===== src/rtl/fetch_controller.sv =====
// Instruction fetch sequencer: walks the ROM and queues {instr, word addr}; fetch-to-head latency 1 cycle.
// Consumer backpressure fills the DEPTH-entry queue and then stalls the PC; a full queue still pushes on a pop.
module fetch_controller #(
    parameter int DEPTH = 4
) (
    input  logic                     clk,
    input  logic                     reset,
    output logic [7:0]               rom_addr,
    input  logic [31:0]              rom_data,
    output logic                     out_valid,
    output logic [31:0]              out_instr,
    output logic [31:0]              out_pc,
    input  logic                     out_ready,
    input  logic                     redirect_valid,
    input  logic [31:0]              redirect_pc,
    output logic                     halted,
    output logic [$clog2(DEPTH):0]   count
);

    localparam int PW = $clog2(DEPTH);
    localparam int CW = PW + 1;

    logic [7:0]    pc_q, pc_d;
    logic          halted_q, halted_d;
    logic [PW-1:0] head_q, head_d;
    logic [PW-1:0] tail_q, tail_d;
    logic [CW-1:0] count_q, count_d;

    logic [31:0]   instr_mem [DEPTH];
    logic [7:0]    addr_mem  [DEPTH];

    logic          pop;
    logic          can_push;
    logic          push;
    logic          redirect_pc_unused;

    assign redirect_pc_unused = ^{redirect_pc[31:10], redirect_pc[1:0]};

    assign rom_addr  = pc_q;
    assign halted    = halted_q;
    assign count     = count_q;
    assign out_valid = (count_q != '0);
    assign out_instr = out_valid ? instr_mem[head_q] : 32'h0;
    assign out_pc    = out_valid ? {22'h0, addr_mem[head_q], 2'b00} : 32'h0;

    always_comb begin
        pop      = out_valid & out_ready;
        can_push = !halted_q && !redirect_valid && ((count_q < CW'(DEPTH)) || pop);
        push     = can_push && (rom_data != 32'h0);

        pc_d     = pc_q;
        halted_d = halted_q;
        head_d   = head_q;
        tail_d   = tail_q;
        count_d  = count_q;

        if (redirect_valid) begin
            pc_d     = redirect_pc[9:2];
            halted_d = 1'b0;
            head_d   = '0;
            tail_d   = '0;
            count_d  = '0;
        end else begin
            if (pop) begin
                head_d = head_q + PW'(1);
            end
            if (push) begin
                tail_d = tail_q + PW'(1);
            end
            // A zero word, or the last ROM word, stops fetch with the PC parked where it is.
            if (can_push) begin
                if ((rom_data == 32'h0) || (pc_q == 8'hFF)) begin
                    halted_d = 1'b1;
                end else begin
                    pc_d = pc_q + 8'd1;
                end
            end
            count_d = count_q + CW'(push) - CW'(pop);
        end
    end

    always_ff @(posedge clk or posedge reset) begin
        if (reset) begin
            pc_q     <= 8'h0;
            halted_q <= 1'b0;
            head_q   <= '0;
            tail_q   <= '0;
            count_q  <= '0;
        end else begin
            pc_q     <= pc_d;
            halted_q <= halted_d;
            head_q   <= head_d;
            tail_q   <= tail_d;
            count_q  <= count_d;
        end
    end

    // Queue payload needs no reset: the head is masked whenever count is zero.
    always_ff @(posedge clk) begin
        if (push) begin
            instr_mem[tail_q] <= rom_data;
            addr_mem[tail_q]  <= pc_q;
        end
    end

endmodule

===== config.mk =====
export PLATFORM = asap7
export DESIGN_NAME = fetch_controller
export DESIGN_NICKNAME = d
export VERILOG_FILES = /design/src/rtl/fetch_controller.sv
export SDC_FILE = /design/constraint.sdc
export NUM_CORES = 1
export LEC_CHECK = 0
export ABC_AREA = 1
export BUFFER_PORTS_ARGS = -buffer_cell BUFx4_ASAP7_75t_R
export CAP_MARGIN = 20
export CORE_MARGIN = 1
export CORE_UTILIZATION = 35
export CORNER = WC
export DETAILED_ROUTE_END_ITERATION = 10
export MAX_ROUTING_LAYER = M5
export PLACE_DENSITY_LB_ADDON = 0.05
export SETUP_SLACK_MARGIN = 5.0
export SYNTH_ARGS = -nofsm -noshare
export SYNTH_HDL_FRONTEND = slang
export SYNTH_SLANG_ARGS = --single-unit
export TNS_END_PERCENT = 10

===== constraint.sdc =====
# times in ps, capacitances in fF
create_clock -name clk -period 860 [get_ports clk]
set_clock_uncertainty 20 [all_clocks]
set_input_delay 258 -clock clk [delete_from_list [all_inputs] [get_ports clk]]
set_output_delay 258 -clock clk [all_outputs]
set_load 1 [all_outputs]

==> impl_metrics.yaml <==
power:
  power_frac_comb: 0.392
  internal_power_mw: 0.6196
  power.total_mw: 0.9278
  sequentialPowerShare: 0.412
  ir_worst_vdd_v: 0.002043
  p_leak_nw: 1647
  swShare: 0.3304
  power_switching_mw: 0.3065
  powerDensity_nw_per_um2: 6488
  clkPwrFrac: 0.196
routing:
  wl_per_cell_um: 2.091
  wirelength_um: 2643
  drtPass1Iterations: 3
  drtAntennaViolNets: 0
  drt_iter0_drc: 131
  route.detailed.drc: 0
  vias_per_cell: 6.391
  vias: 8078
logic_synthesis:
  synth_area_leaders: "DFFHQNx1 (36%), AO21x1 (17%), OAI21x1 (8.3%), NOR2x1 (7.5%), NAND2x1 (7.2%)"
  synth.cell_area_sq_um: 127.9
  synthCells: 1032
  ys_warn_count: 1
  synth_area_leader_cell: "DFFHQNx1"
  ys_seq_elements: 176
  avgSynthCellArea_sq_um: 0.1239
  synth.yosys.seq_area_share: 0.4122
  synth_cell_types: 27
  synth.top_cell.area_share: 0.3648
clock_tree:
  insertion_delay_ps: 128
  cts_tree: "built"
  cts-root-buf: "BUFx4"
  post-cts-setup-buffers: 0
  cts_resized: 0
  cts_buffers: 17
  cts_hold_buffers: 0
  clk_pin_slew_ps: 26
  htree_levels: 4
  cts_max_path_buffers: 2
  clkSinkCount: 176
outcome:
  run_status: "complete, no violations"
worst_setup_path:
  crit_chain: "INVx2 > BUFx2 > AO21x1 > AO21x1 > AOI21x1 > BUFx4"
  cp_top_family: "buffers and inverters"
  path_max_fanout: 20
  critPathMaxStageDelay_ps: 100
  crit_type: "reg -> out"
  path_buf_inv: 3
  cp.required_ps: 582
  endpoint_kind: "output port"
  critPathArrivalTime_ps: 542
  cp_slowest_cell: "DFFASRHQNx1"
  cp-start-kind: "flip-flop"
  cpMostUsedCell: "AO21x1"
timing:
  finalSetupTns_ps: 0
  rsz0062_at_grt: "no"
  timing.final.ws_setup_ps: 39.68
  period_share: 0.9539
  worstMarginPinSlew_ps: 248.9
  finalCriticalPeriod_ps: 820.3
  hold_viol_final: 0
  maxSlewViolCount: 0
  finalSetupViolations: 0
  max_slew_margin: 0.2221
  clock.fmax_mhz: 1219
global_routing:
  grtUsageTotal: 0.09562
  grt_pass1_vias: 8075
  grt_overflow: 0
  grt_pass1_wl_um: 4188
  grt_max_degree: 82
placement:
  dp_hpwl_um: 1654
  place_ws_ps: 112.8
  globalplace.congestion: 0.5391
  portBuffers: 96
floorplanning:
  dieArea_sq_um: 445.8
  row_count: 70
  die_w_um: 21.12
  coreArea_sq_um: 360.3
  die_h_um: 21.12
  io_pins: 145
  initial_core_util: 0.3550
cells_and_area:
  area_delta_synth_final_pct: 11.81
  drive_gt1_frac: 0.1530
  diodes: 0
  fin_nets: 1180
worst_hold_path:
  holdCritPathClass: "reg -> reg"
flow_run:
  cap_violations: 0
## area by class of cell
cell class              instances  area (sq um)
inverters                     134         5.949
tie cells                      40         1.750
flip-flops and latches        176         52.72
clock buffers                  22         5.088
multi-input cells             628         60.26
fillers                      1893         217.3
well taps                     140         4.082
clock inverters                10         1.575
repair buffers                114         11.58
## stage by stage
step	hold slack, ps	util	std cells	instance area [sq um]
2_1_floorplan	62.84	-	1070	129.6
3_3_place_gp	73.54	0.3784	1232	136.3
3_5_place_dp	71.37	0.3784	1232	136.3
4_1_cts	71.90	0.3969	1264	143.0
5_1_grt	76.39	0.3969	1264	143.0
6_report	69.69	0.3969	1264	143.0
## state kept, by name, summed over array words and instances, names as in the netlist
name	count
head_q	2
instr_mem	128
tail_q	2
halted	1
count	3
addr_mem	32
rom_addr	8
## Yosys cell counts
library cell    n
BUFx12f         8
OA22x2          1
AOI22x1         1
TIEHIx1         1
NAND2x1       105
NOR3x1          1
AND3x1          2
BUFx2          67
INVx1         133
BUFx3           9
OA211x2         2
FAx1            1
AND2x2          9
NAND3x1         2
XOR2x2          7
DFFASRHQNx1    16
NAND2x2         2
OAI21x1        91
OA21x2          1
AO21x1        242
NOR2x1        110
TIELOx1         1
AOI21x1        50
BUFx6f          8
INVx3           1
DFFHQNx1      160
NOR2x2          1
## power groups by stage
stage | sequential, mW | combinational, mW | clock [mW]
global placement | 0.390 | 0.367 | 0
CTS | 0.383 | 0.369 | 0.186
global route | 0.388 | 0.390 | 0.191
detailed placement | 0.389 | 0.367 | 0
finish | 0.382 | 0.364 | 0.182
floorplan | 0.382 | 0.295 | 0
## worst paths after layout
kind,start,end,slack (ps),cells past startpoint
max,head_q[1]$_DFFE_PP0P_,out_pc[8],40,6
min,halted$_DFFE_PP0P_,halted$_DFFE_PP0P_,70,1
max reg2reg,count[1]$_DFF_PP0_,count[2]$_DFF_PP0_,274,9
min reg2reg,halted$_DFFE_PP0P_,halted$_DFFE_PP0P_,70,1
max in group asynchronous,reset,tail_q[0]$_DFFE_PP0P_,584,2
min in group asynchronous,reset,rom_addr[0]$_DFFE_PP0P_,182,2
## logic make-up (layout without fill, tap and decap cells)
kind of cell             Yosys count  count (layout)  share of synthesized area
flip-flops                       176             176                     0.4122
buffers and inverters            226             280                     0.1159
AND/OR/NAND/NOR                  232             232                     0.1618
adder cells (fa/ha/maj)            1               1                   0.001596
AO/OA/AOI/OAI                    388             388                     0.2990
other                              2              40                  0.0006840
XOR/XNOR                           7               7                   0.008778
## per-layer routing
layer,routed length [um],vias up,GRT usage,share of wire
M7,0,-,-,0
M5,68,0,0.01890,0.026
M3,1194,259,0.1385,0.45
M2,1264,4349,0.1832,0.48
M6,0,0,-,0
M1,-,3392,-,-
M4,115,78,0.01885,0.044
## cell usage in the layout (no fill, tap or decap), drive strengths merged
cell type,n
AND2,9
OA211,2
NOR2,111
DFFHQN,160
XOR2,7
OA21,1
AO21,242
NOR3,1
AND3,2
TIELO,24
CKINVDC,3
FA,1
NAND2,107
BUF,136
NAND3,2
INV,141
AOI22,1
TIEHI,16
DFFASRHQN,16
AOI21,50
OAI21,91
OA22,1
(Power assumes the default switching activity.)
